## src/rtl/mh_pkg.sv

```systemverilog
// Shared types and helpers for the Marr-Hildreth convolution sequencer.
package mh_pkg;

  localparam int MH_WIDTH       = 8;
  localparam int MH_SIZE        = 10;
  localparam int MH_SIZE_KERNEL = 5;

  typedef enum logic [1:0] {
    IDLE  = 2'd0,
    FETCH = 2'd1,
    FLUSH = 2'd2,
    WRITE = 2'd3
  } sched_state_t;

  // Row-major linear address of (row, col) in a square array of the given side.
  function automatic int unsigned mh_addr(input int unsigned row,
                                          input int unsigned col,
                                          input int unsigned side);
    return row * side + col;
  endfunction

  // Counter width able to hold 0..side-1 (never zero bits).
  function automatic int mh_cnt_w(input int side);
    return (side > 1) ? $clog2(side) : 1;
  endfunction

endpackage

```

## src/rtl/mh_grid_cnt.sv

```systemverilog
// Two-dimensional wrap counter: col runs 0..SIDE-1, then row advances; both
// wrap to zero after (SIDE-1, SIDE-1). The next-state values are exported so
// the owner can register outputs that line up with the counter's new value.
module mh_grid_cnt
  import mh_pkg::*;
#(
  parameter int SIDE = 5,
  parameter int W    = 3
) (
  input  logic         clk,
  input  logic         rst,
  input  logic         clr,
  input  logic         inc,
  output logic [W-1:0] row,
  output logic [W-1:0] col,
  output logic [W-1:0] row_nx,
  output logic [W-1:0] col_nx,
  output logic         last
);

  localparam logic [W-1:0] MAX = W'(SIDE - 1);

  assign last = (row == MAX) && (col == MAX);

  // Next position: clear wins over increment; col wraps into a row step.
  always_comb begin
    row_nx = row;
    col_nx = col;
    if (clr) begin
      row_nx = '0;
      col_nx = '0;
    end else if (inc) begin
      if (col == MAX) begin
        col_nx = '0;
        row_nx = (row == MAX) ? '0 : row + 1'b1;
      end else begin
        col_nx = col + 1'b1;
      end
    end
  end

  // Position register.
  always_ff @(posedge clk or negedge rst) begin
    if (!rst) begin
      row <= '0;
      col <= '0;
    end else begin
      row <= row_nx;
      col <= col_nx;
    end
  end

endmodule

```

## src/rtl/mh_conv_sched.sv

```systemverilog
// Sequencer for the Marr-Hildreth 5x5 convolution datapath. Walks every valid
// output pixel, issues one image/kernel BRAM read per tap, drives MAC control
// one cycle behind the reads (BRAM latency) and strobes the result write.
// Optional build macro MH_PERF_CNT_EN adds a perf_cycles run-length counter.
module mh_conv_sched
  import mh_pkg::*;
#(
  parameter int WIDTH       = MH_WIDTH,
  parameter int SIZE        = MH_SIZE,
  parameter int SIZE_KERNEL = MH_SIZE_KERNEL,
  parameter int OUT_SIZE    = SIZE - SIZE_KERNEL + 1,
  parameter int IMG_AW      = $clog2(SIZE * SIZE),
  parameter int KRN_AW      = $clog2(SIZE_KERNEL * SIZE_KERNEL),
  parameter int OUT_AW      = $clog2(OUT_SIZE * OUT_SIZE)
) (
  input  logic              clk,
  input  logic              rst,
  input  logic              start,
  input  logic              stop,
  output logic              ready,
  output logic              done,
  output logic              img_rd_en,
  output logic [IMG_AW-1:0] img_addr,
  output logic              krn_rd_en,
  output logic [KRN_AW-1:0] krn_addr,
  output logic              mac_en,
  output logic              mac_first,
  output logic              out_we,
  output logic [OUT_AW-1:0] out_addr
`ifdef MH_PERF_CNT_EN
  ,
  output logic [31:0]       perf_cycles
`endif
);

  localparam int KW = mh_cnt_w(SIZE_KERNEL);
  localparam int PW = mh_cnt_w(OUT_SIZE);

  // No data flows through here; WIDTH only has to be sane for the datapath.
  if ((SIZE_KERNEL > SIZE) || (WIDTH < 1)) begin : g_param_check
    $error("mh_conv_sched: SIZE_KERNEL must not exceed SIZE and WIDTH must be positive");
  end

  sched_state_t  state, state_nx;
  logic [KW-1:0] kr, kc, kr_nx, kc_nx;
  logic [PW-1:0] orow, ocol, orow_nx, ocol_nx;
  logic          krn_last, pix_last;
  logic          start_acc, abort, tap0, krn_clr, pix_clr;

  assign start_acc = (state == IDLE) && start && !stop;
  assign abort     = (state != IDLE) && stop;
  assign tap0      = (kr == '0) && (kc == '0);
  assign krn_clr   = start_acc || abort || (state == WRITE);
  assign pix_clr   = start_acc || abort;

  mh_grid_cnt #(.SIDE(SIZE_KERNEL), .W(KW)) u_krn_cnt (
    .clk    (clk),
    .rst    (rst),
    .clr    (krn_clr),
    .inc    (state == FETCH),
    .row    (kr),
    .col    (kc),
    .row_nx (kr_nx),
    .col_nx (kc_nx),
    .last   (krn_last)
  );

  mh_grid_cnt #(.SIDE(OUT_SIZE), .W(PW)) u_pix_cnt (
    .clk    (clk),
    .rst    (rst),
    .clr    (pix_clr),
    .inc    (state == WRITE),
    .row    (orow),
    .col    (ocol),
    .row_nx (orow_nx),
    .col_nx (ocol_nx),
    .last   (pix_last)
  );

  // Next state: stop aborts any active state; start+stop together is refused.
  always_comb begin
    state_nx = state;
    case (state)
      IDLE:    if (start_acc) state_nx = FETCH;
      FETCH:   if (stop) state_nx = IDLE;
               else if (krn_last) state_nx = FLUSH;
      FLUSH:   state_nx = stop ? IDLE : WRITE;
      WRITE:   state_nx = (stop || pix_last) ? IDLE : FETCH;
      default: state_nx = IDLE;
    endcase
  end

  // State register.
  always_ff @(posedge clk or negedge rst) begin
    if (!rst) state <= IDLE;
    else      state <= state_nx;
  end

  // Registered outputs. Read/write controls are decoded from the next state and
  // next counter values so they appear in the same cycle as the state they
  // describe. The MAC strobes form the second stage, one cycle behind the reads.
  always_ff @(posedge clk or negedge rst) begin
    if (!rst) begin
      ready     <= 1'b1;
      done      <= 1'b0;
      img_rd_en <= 1'b0;
      krn_rd_en <= 1'b0;
      img_addr  <= '0;
      krn_addr  <= '0;
      mac_en    <= 1'b0;
      mac_first <= 1'b0;
      out_we    <= 1'b0;
      out_addr  <= '0;
    end else begin
      // Stage 0: tap issue towards the BRAMs.
      ready     <= (state_nx == IDLE);
      img_rd_en <= (state_nx == FETCH);
      krn_rd_en <= (state_nx == FETCH);
      if (state_nx == FETCH) begin
        img_addr <= IMG_AW'(mh_addr(32'(orow_nx) + 32'(kr_nx),
                                    32'(ocol_nx) + 32'(kc_nx), SIZE));
        krn_addr <= KRN_AW'(mh_addr(32'(kr_nx), 32'(kc_nx), SIZE_KERNEL));
      end
      // Stage 1: BRAM data valid, accumulate; abort flushes this stage.
      mac_en    <= img_rd_en && !abort;
      mac_first <= img_rd_en && tap0 && !abort;
      // Result write: pixel counters are stable through FLUSH.
      out_we    <= (state_nx == WRITE);
      if (state_nx == WRITE) begin
        out_addr <= OUT_AW'(mh_addr(32'(orow), 32'(ocol), OUT_SIZE));
      end
      done      <= (state == FLUSH) && !stop && pix_last;
    end
  end

`ifdef MH_PERF_CNT_EN
  logic [31:0] run_cnt;

  // Busy-cycle counter; the total is published only when a run completes.
  always_ff @(posedge clk or negedge rst) begin
    if (!rst) begin
      run_cnt     <= '0;
      perf_cycles <= '0;
    end else begin
      if (start_acc)          run_cnt <= '0;
      else if (state != IDLE) run_cnt <= run_cnt + 32'd1;
      if ((state == WRITE) && pix_last) perf_cycles <= run_cnt + 32'd1;
    end
  end
`endif

endmodule

```

## config.mk

```make
export PLATFORM = ihp-sg13g2
export DESIGN_NAME = mh_conv_sched
export DESIGN_NICKNAME = d
export VERILOG_FILES = /design/src/rtl/mh_pkg.sv /design/src/rtl/mh_grid_cnt.sv /design/src/rtl/mh_conv_sched.sv
export SDC_FILE = /design/constraint.sdc
export NUM_CORES = 1
export LEC_CHECK = 0
export ABC_CLOCK_PERIOD_IN_PS = 4210
export BUFFER_PORTS_ARGS = -buffer_cell sg13g2_buf_2
export CAP_MARGIN = 20
export CORE_UTILIZATION = 45
export CTS_CLUSTER_DIAMETER = 60
export DETAILED_ROUTE_END_ITERATION = 7
export PLACE_DENSITY_LB_ADDON = 0.05
export SLEW_MARGIN = 40
export SYNTH_ARGS = -nofsm -noshare
export SYNTH_HDL_FRONTEND = slang
export SYNTH_SLANG_ARGS = --single-unit
```

## constraint.sdc

```tcl
create_clock -name clk -period 4.21 [get_ports clk]
set_input_delay 0.842 -clock clk [delete_from_list [all_inputs] [get_ports clk]]
set_output_delay 0.842 -clock clk [all_outputs]
set_load 0.05 [all_outputs]
```

[Word level (Yosys, flattened, before mapping)]
Cells that the tools add are included.
Storage, ports and cells
  output and inout port bits: 25
  bits in writable memories: 0
  memories: 0
  bits of input ports: 4
  bits in latches: 0
  flip-flop bits (word level): 38
  memory bits (read-only): 0
  logic and storage cells: 76
Operators by class
  divide/modulo/power cells: 0
  reductions and logical operators: 21
  add/sub/neg operators: 9
  muxes and demuxes: 20
  $mul: 3
  equal/unequal tests: 9
  shift-type cells: 0
  order comparisons: 0
  bitwise gates (word level): 0
Operators by type and width (count)
  $mux 3: 14
  $add 3x1->3 const B: 4
  $eq 3x3->1 const B: 4
  $logic_and 1x1->1: 11
  $add 3x3->4: 2
  $mux 2: 4
  $pmux 2 s4: 1
  $add 7x4->7: 1
  $add 6x3->6: 1
  $eq 2x2->1 const B: 3
  $logic_not 3->1: 2
  $mul 4x3->6 const B: 1
  $add 5x3->5: 1
  $mul 3x2->5 const B: 1
  $mul 3x3->5 const B: 1
  $eq 2x1->1 const B: 2
  $logic_not 2->1: 2
  $logic_or 1x1->1: 3
  $logic_not 1->1: 2
  $reduce_bool 2->1: 1
  $mux 1: 1

[Depth between registers and ports, before layout]
Gate-level depths: netlist of the first run.
  word-level depth: 9
  gate-level depth with buffers: 15

[Hierarchy]
Synthesis of the first run repeated with hierarchy kept, for this count alone.
Unflattened totals
  cells, all modules: 326
  area total of the unflattened synthesis: 4751.7 µm²
By module, submodules not included
  mh_conv_sched: area each 3552.4 µm², times used 1, cells an instance 253
  mh_grid_cnt (u_krn_cnt): area each 653.2 µm², times used 1, cells an instance 42
  mh_grid_cnt (u_pix_cnt): area each 546.1 µm², times used 1, cells an instance 31

[Worst setup path before layout of the first run]
Ideal clock, no wire load.
  kind: in2reg
  from: input port stop
  to: register img_addr[5]
  buffers on the path: 3
  slack: 1611 ps
  stages on the path: 14
  arrival: 2472 ps
  cell sequence: buf_8 > or2_1 > buf_2 > o21ai_1 > a21o_1 > buf_4 > xnor2_1 > or3_1 > and2_1 > a221oi_1 > a21o_2 > a221oi_1 > mux2_1 > o21ai_1
On the way
  longest elaborated chain between the ends: 8
  elaborated cells between the ends (all ways): 20
RTL lines
  from (decl): RTL line mh_conv_sched.sv:19  | input logic stop,
  $logic_not 1->1: RTL line mh_conv_sched.sv:50  | assign start_acc = (state == IDLE) && start && !stop;
  $logic_and 1x1->1: RTL line mh_conv_sched.sv:50
  $logic_or 1x1->1: RTL line mh_conv_sched.sv:53, mh_conv_sched.sv:54
  $logic_or 1x1->1: RTL line mh_conv_sched.sv:53  | assign krn_clr = start_acc || abort || (state == WRITE);
  $mux 3: RTL line mh_grid_cnt.sv:29  | if (clr) begin
  $add 3x3->4: RTL line mh_conv_sched.sv:120  | img_addr <= IMG_AW'(mh_addr(32'(orow_nx) + 32'(kr_nx),
  $mul 4x3->6: RTL line mh_pkg.sv:19  | return row * side + col;
  $add 7x4->7: RTL line mh_pkg.sv:19
  to (signal assigned): RTL line mh_conv_sched.sv:120
  to (decl): RTL line mh_conv_sched.sv:23  | output logic [IMG_AW-1:0] img_addr,
Several ways; a longest one is shown, not always the timed one.
A chain may end at the register's enable or synchronous reset.

[Worst setup path after layout of the first run]
  from: input port stop
  to: register img_addr[6]
The elaborated chain is that of the path after synthesis.

==> metrics, run 1 <==
status finished clean; Clk pwr share 20.6%; max-cap violations 0; # resized after CTS 0; sequential area share after synthesis 36.31%; ANT nets after route 0; H-tree levels 3; Register Area 1862 um2; Worst slew margin 77.09%; area grow syn2layout 6.582%; Leakage 353.8 nW; max-fanout violation count 0; CP arrival 3.09 ns; NumNets Final 412; FF-to-FF End img_addr[6]; Tcrit/Tclk final 70.82%; number of global-route vias before repair 2,592; final setup violation count 0; Slew Viols, Final 0; CP Data Required Time 4.32 ns; FMAX 335.4 MHz; fraction of final layout cells sized beyond drive strength 1 10.05%; Crit. End Element flip-flop; commonest non-fill, non-tap cell in the layout o21ai_1; Yosys reg bits 38; post-DR wirelength/cell 24.12 um; # Post-CTS Setup Buffers 0; Post-Route WL 9.842 mm; skew final 0.006719 ns; setup total negative slack 0 ns; Crit Path Class in2reg; vias per cell 6.370; IO Pins 29; crit path to img_addr[6]; reg2reg start state[1]; Initial Utilization 47.36%; syn_area_per_cell 14.09 um2; worst slew pin tran 0.5745 ns; Worst Setup SP stop; clk slew on worst S/H paths 0.04 ns; cts hold-fix bufs 0; sequential power share 65.2%; largest net degree at the start of global routing 9; Max rail drop VDD 1.393 mV; worst reg2reg path depth 14; FP Rows 27; Final Hold Fails 0; internal power 0.0006266 W; startpoint type of the worst setup path input port; instance count of the mapped netlist 364; yosys warns 1; post-route minimum period 2.981 ns; DRT iter0 DRCs 129; Vias 2,599; RSZ-0062 raised after global routing false; GRT Residual Overflow 0; worst-skew pair later-pin latency 0.23 ns; Max FO, Critical Path 8; Die W 141.7 um; first-pass GRT wire length 15.96 mm; DP Wirelength 7.804 mm; initial antenna violation count 0; Final Cell Area 5465 um2; total CTS buffers 9; DIE AREA 20,090 um2; Sw Pwr 0.0001688 W; CTS Root Buffer Type buf_4; final core occ 50.48%; total area of multi-input combinational cells 2908 um2; CORE AREA 10,830 um2; Placement Cell Area 5323 um2; Power Dens Cells 145.6 nW/um2; Detailed Routing Iterations Pass 1 4; tap cells 0; Cell variety after synth 33; layout filler cell count 661; overall routing resource usage 6.951%; Mapped Area 5127 um2; most frequent cells in the layout o21ai_1, nand2_1, dfrbpq_1; CTS tree done; ys flop type dfrbpq_1; ANT cells 0; sw frac 21.21%; Clock Path Buffers 2; Sink Count 38; # port buffers 28; Die Y 141.7 um; GPL Wtd Cong 0.4565; Synth Net Count 368; Comb pwr share 14.2%; worst min path class reg2reg; DRC 0; R2R Setup Slk 1.55 ns; hold depth 2
cell usage after synthesis, types with 3 or more instances:
master | count | area [um2]
o21ai_1 | 46 | 417.3
nand2_1 | 39 | 283.0
dfrbpq_1 | 38 | 1862
nor2_1 | 32 | 232.2
xnor2_1 | 21 | 304.8
a21oi_1 | 20 | 181.4
inv_1 | 17 | 92.53
nand2b_1 | 14 | 127.0
nor2b_1 | 14 | 127.0
nand3_1 | 13 | 117.9
mux2_1 | 11 | 199.6
xor2_1 | 10 | 145.2
and2_1 | 8 | 72.58
buf_1 | 8 | 58.06
buf_2 | 8 | 72.58
a221oi_1 | 7 | 101.6
a22oi_1 | 7 | 75.94
a21o_1 | 6 | 76.20
and3_1 | 5 | 63.50
nand4_1 | 5 | 54.43
nor3_1 | 5 | 45.36
buf_8 | 4 | 94.35
nor4_1 | 4 | 43.55
or2_1 | 4 | 36.29
and4_1 | 3 | 43.55
nand3b_1 | 3 | 38.10
or3_1 | 3 | 38.10
or4_1 | 3 | 43.55
power groups by stage:
stage | Combinational (W) | Sequential [W] | Clock (W)
final | 0.000113 | 0.000519 | 0.000164
after global routing | 0.000124 | 0.000520 | 0.000185
after CTS | 0.000114 | 0.000519 | 0.000169
after detailed placement | 0.000113 | 0.000525 | 0
after global placement | 0.000113 | 0.000525 | 0
after floorplan | 0.0000599 | 0.000548 | 0
cell type report:
class / instances / share of cell area, %
Sequential cell: 38 / 34.06
Clock inverter: 2 / 0.1992
Inverter: 18 / 1.892
Timing Repair Buffer: 55 / 8.234
Clock buffer: 9 / 2.390
Multi-Input combinational cell: 286 / 53.22
per-stage QoR:
stage | power [W] | hold slack (ns) | cells | worst slack [ns]
floorplan | 0.0006078 | 0.3707 | 364 | 1.611
global placement | 0.0006383 | 0.2711 | 397 | 1.150
detailed placement | 0.0006387 | 0.2753 | 397 | 1.037
CTS | 0.0008025 | 0.2870 | 408 | 1.287
global route | 0.0008287 | 0.3015 | 408 | 0.9983
finish | 0.0007958 | 0.2835 | 408 | 1.229
critical path: stages:
cell and delay (ns):
buf_2 0.07, buf_1 0.13, or2_1 0.17, o21ai_1 0.14, a221oi_1 0.40, buf_1 0.27
and2_1 0.18, a22oi_1 0.10, o21ai_1 0.06, xor2_1 0.14, a21o_2 0.17, a221oi_1 0.21
or3_1 0.15, nand3_1 0.07
registers in the layout, summed over array words and instances, names as in the netlist:
register       cells
u_pix_cnt.row      3
out_we             1
u_krn_cnt.row      3
u_pix_cnt.col      3
u_krn_cnt.col      3
ready              1
done               1
krn_rd_en          1
krn_addr           5
mac_en             1
mac_first          1
img_addr           7
state              2
out_addr           6
cells by family (layout without fill, tap and decap cells):
family,count (synthesis),in the layout,synth area share [%]
compound gates,88,88,17.19
buf+inv,40,84,6.971
mux,11,11,3.893
simple gates,156,156,26.86
xor+xnor,31,31,8.776
flops,38,38,36.31
per-layer routing:
metal / up-vias / GRT usage (%) / part of all wire [%] / wire [um]
Metal3: 53 / 10.35 / 42 / 4101
Metal1: 1366 / - / - / -
Metal2: 1180 / 18.38 / 56 / 5497
Metal5: - / 0 / 0 / 0
Metal4: 0 / 0 / 2.5 / 242
worst min path at each step:
stage | start | to
after detailed placement | out_addr[4] | out_addr[4]
after global placement | out_addr[5] | out_addr[5]
final | out_addr[1] | out_addr[1]
after CTS | out_addr[1] | out_addr[1]
after global routing | out_addr[1] | out_addr[1]
after floorplan | u_pix_cnt.col[1] | out_addr[1]
Note: power is estimated with default switching activity, not from simulation.
==> run 2: changes to the inputs <==
--- a/config.mk
+++ b/config.mk
@@ -5,7 +5,8 @@
 export SDC_FILE = /design/constraint.sdc
 export NUM_CORES = 1
 export LEC_CHECK = 0
-export ABC_CLOCK_PERIOD_IN_PS = 4210
+export ABC_AREA = 1
+export ABC_CLOCK_PERIOD_IN_PS = 2750
 export BUFFER_PORTS_ARGS = -buffer_cell sg13g2_buf_2
 export CAP_MARGIN = 20
 export CORE_UTILIZATION = 45
==> constraint.sdc (replaced) <==
create_clock -name clk -period 2.75 [get_ports clk]
set_input_delay 0.55 -clock clk [delete_from_list [all_inputs] [get_ports clk]]
set_output_delay 0.55 -clock clk [all_outputs]
set_load 0.05 [all_outputs]
==> run 2 against run 1 <==
Worst setup slack got worse by 0.59 ns. Via count down 27%. Combinational power grew to 2.7 times the previous value. Design area shrank 16%. Power is 79% higher. Synthesized cell count is 18% lower. Non-clock buffer count down 16. Critical path type unchanged. Critical endpoint unchanged.
==> metrics, run 2 <==
ANT nets after route 0; Vias 1,885; Leakage 287.8 nW; max-fanout violation count 0; worst-skew pair later-pin latency 0.22 ns; Critical Path, Cell by Cell buf_2 > inv_4 > nand2_1 > nor2_1 > nor3_2 > inv_1 > nor2_2 > xor2_1 > xor2_1 > nor2_2 > a21oi_2 > o21ai_1 > nand3_1 > nand2_1 > nand2_1 > nand3_1 > nand2_1; DRT iter0 DRCs 78; area grow syn2layout 10.05%; most frequent cells in the layout inv_1, nand2_1, dfrbpq_1; final core occ 50.83%; final setup violation count 0; layout filler cell count 575; worst slew pin tran 0.3760 ns; # resized after CTS 0; Max rail drop VDD 2.222 mV; yosys warns 1; slowest cell on the critical path xor2_1; overall routing resource usage 5.912%; Largest register FFs 7; first-pass GRT wire length 11.51 mm; non-filler cells, final 343; tap cells 0; syn_area_per_cell 13.94 um2; Power Dens Cells 311.2 nW/um2; Synth Net Count 303; # port buffers 28; share of the synthesized area in the top cell type 44.65%; Crit Path Class in2reg; DIE AREA 17,230 um2; max-cap violations 0; Post-Route WL 6.874 mm; cts hold-fix bufs 0; most instantiated library cell after synthesis nand2_1; NumNets Final 347; Slew Viols, Final 0; IO Pins 29; number of global-route vias before repair 1,937; sequential area share after synthesis 44.65%; clk slew on worst S/H paths 0.04 ns; Sink Count 38; FP Rows 25; post-DR wirelength/cell 20.04 um; total CTS buffers 9; synth top area cells dfrbpq_1, nand2_1, xnor2_1; largest register by flop count img_addr; Detailed Routing Iterations Pass 1 4; Yosys top cell by area dfrbpq_1; commonest non-fill, non-tap cell in the layout inv_1; DRC 0; placed cells 332; Die Y 131.3 um; Final Cell Area 4589 um2; skew final 0.005055 ns; main combinational cell family by area after synthesis simple AND/OR/NAND/NOR gates; GPL Wtd Cong 0.4725; vias per cell 5.496; Clock Path Buffers 2; largest delay contributor family on the critical path simple AND/OR/NAND/NOR gates; post-route minimum period 2.115 ns; CTS Root Buffer Type buf_4; CORE AREA 9027 um2; Cell variety after synth 26; Yosys reg bits 38; FMAX 472.8 MHz; ANT cells 0; mux share of post-synthesis cell area 0.4352%; Top cell by count, worst path nand2_1; # Post-CTS Setup Buffers 0; instance count of the mapped netlist 299; GRT Residual Overflow 0; Largest regs img_addr (7), out_addr (6), krn_addr (5); Worst Path Buf+Inv 3; Crit. End Element flip-flop; H-tree levels 3; Mapped Area 4169 um2; Tcrit/Tclk final 76.92%; Initial Utilization 46.19%; RSZ-0062 raised after global routing false; Max stage delay on crit path 0.20 ns; Final Hold Fails 0; ys flop type dfrbpq_1; Worst slew margin 85.01%; CP Data Required Time 2.86 ns; DP Wirelength 5.532 mm; fraction of final layout cells sized beyond drive strength 1 20.12%; Post-synth top cells nand2_1, inv_1, dfrbpq_1; Die W 131.3 um; Placement Cell Area 4447 um2; simple-gate share of the synthesized area 30.16%; xor-xnor portion of the synthesized cell area 8.355%; CTS tree done; worst min path class reg2reg; compound-cell area share of the yosys netlist 8.920%; setup total negative slack 0 ns; Max FO, Critical Path 6; startpoint type of the worst setup path input port; status finished clean; initial antenna violation count 0; CP arrival 2.22 ns; largest net degree at the start of global routing 9
run 2: changes by cell type after synthesis, moves of 7 or more:
cell and change:
nor2_2 +11, nand3_1 +8, buf_2 -8, nor2b_1 -9
a221oi_1 -7, nand2b_1 -9, o21ai_1 -33, and2_1 -8
mux2_1 -10, inv_1 +25, nand2_2 +9
run 2: stage by stage:
step	power, W	setup WS [ns]	hold slack, ns
3_3_place_gp	0.001193	0.4373	0.2847
3_5_place_dp	0.001194	0.4106	0.2867
6_report	0.001428	0.6348	0.2949
5_1_grt	0.001491	0.4377	0.3146
2_1_floorplan	0.001103	0.7344	0.3001
4_1_cts	0.001443	0.6420	0.2998
run 2: routing by layer:
layer	routed length, um	up-vias	track usage [%]
Metal4	121	0	0.1646
Metal1	-	1064	-
Metal5	0	-	0
Metal3	2978	15	9.260
Metal2	3774	806	14.98
run 2: power breakdown:
part	internal [W]	switching, W	total (W)
sequential	0.000843	0.0000286	0.000872
clock	0.000122	0.000125	0.000247
combinational	0.0000960	0.000212	0.000308
total	0.00106	0.000366	0.00143
run 2: area by class of cell:
class	instances	area [um2]	area share [%]
timing repair buffer	39	335.7	7.315
clock inverter	2	10.89	0.2372
sequential	38	1862	40.57
clock buffer	9	130.6	2.847
inverter	45	254.0	5.536
multi-input combinational	210	1996	43.50
run 2: logic make-up after synthesis:
logic type,count (synthesis)
compound gates,39
flops,38
xor+xnor,24
buf+inv,51
simple gates,146
mux,1
run 2: path summary, 6_finish.rpt:
| kind | start | to | slack (ns) | cells past startpoint |
|---|---|---|---|---|
| max | stop | img_addr[6] | 0.63 | 17 |
| min | img_addr[5] | img_addr[5] | 0.29 | 2 |
| max reg2reg | state[1] | img_addr[6] | 0.75 | 15 |
| min reg2reg | img_addr[5] | img_addr[5] | 0.29 | 2 |
| max in group asynchronous | rst | mac_first | 1.71 | 3 |
| min in group asynchronous | rst | img_addr[0] | 0.58 | 1 |
run 2: worst min-delay path, cell delays in order (launching register included):
cell	delay, ns
dfrbpq_1	0.18
nand2_1	0.04
o21ai_1	0.04
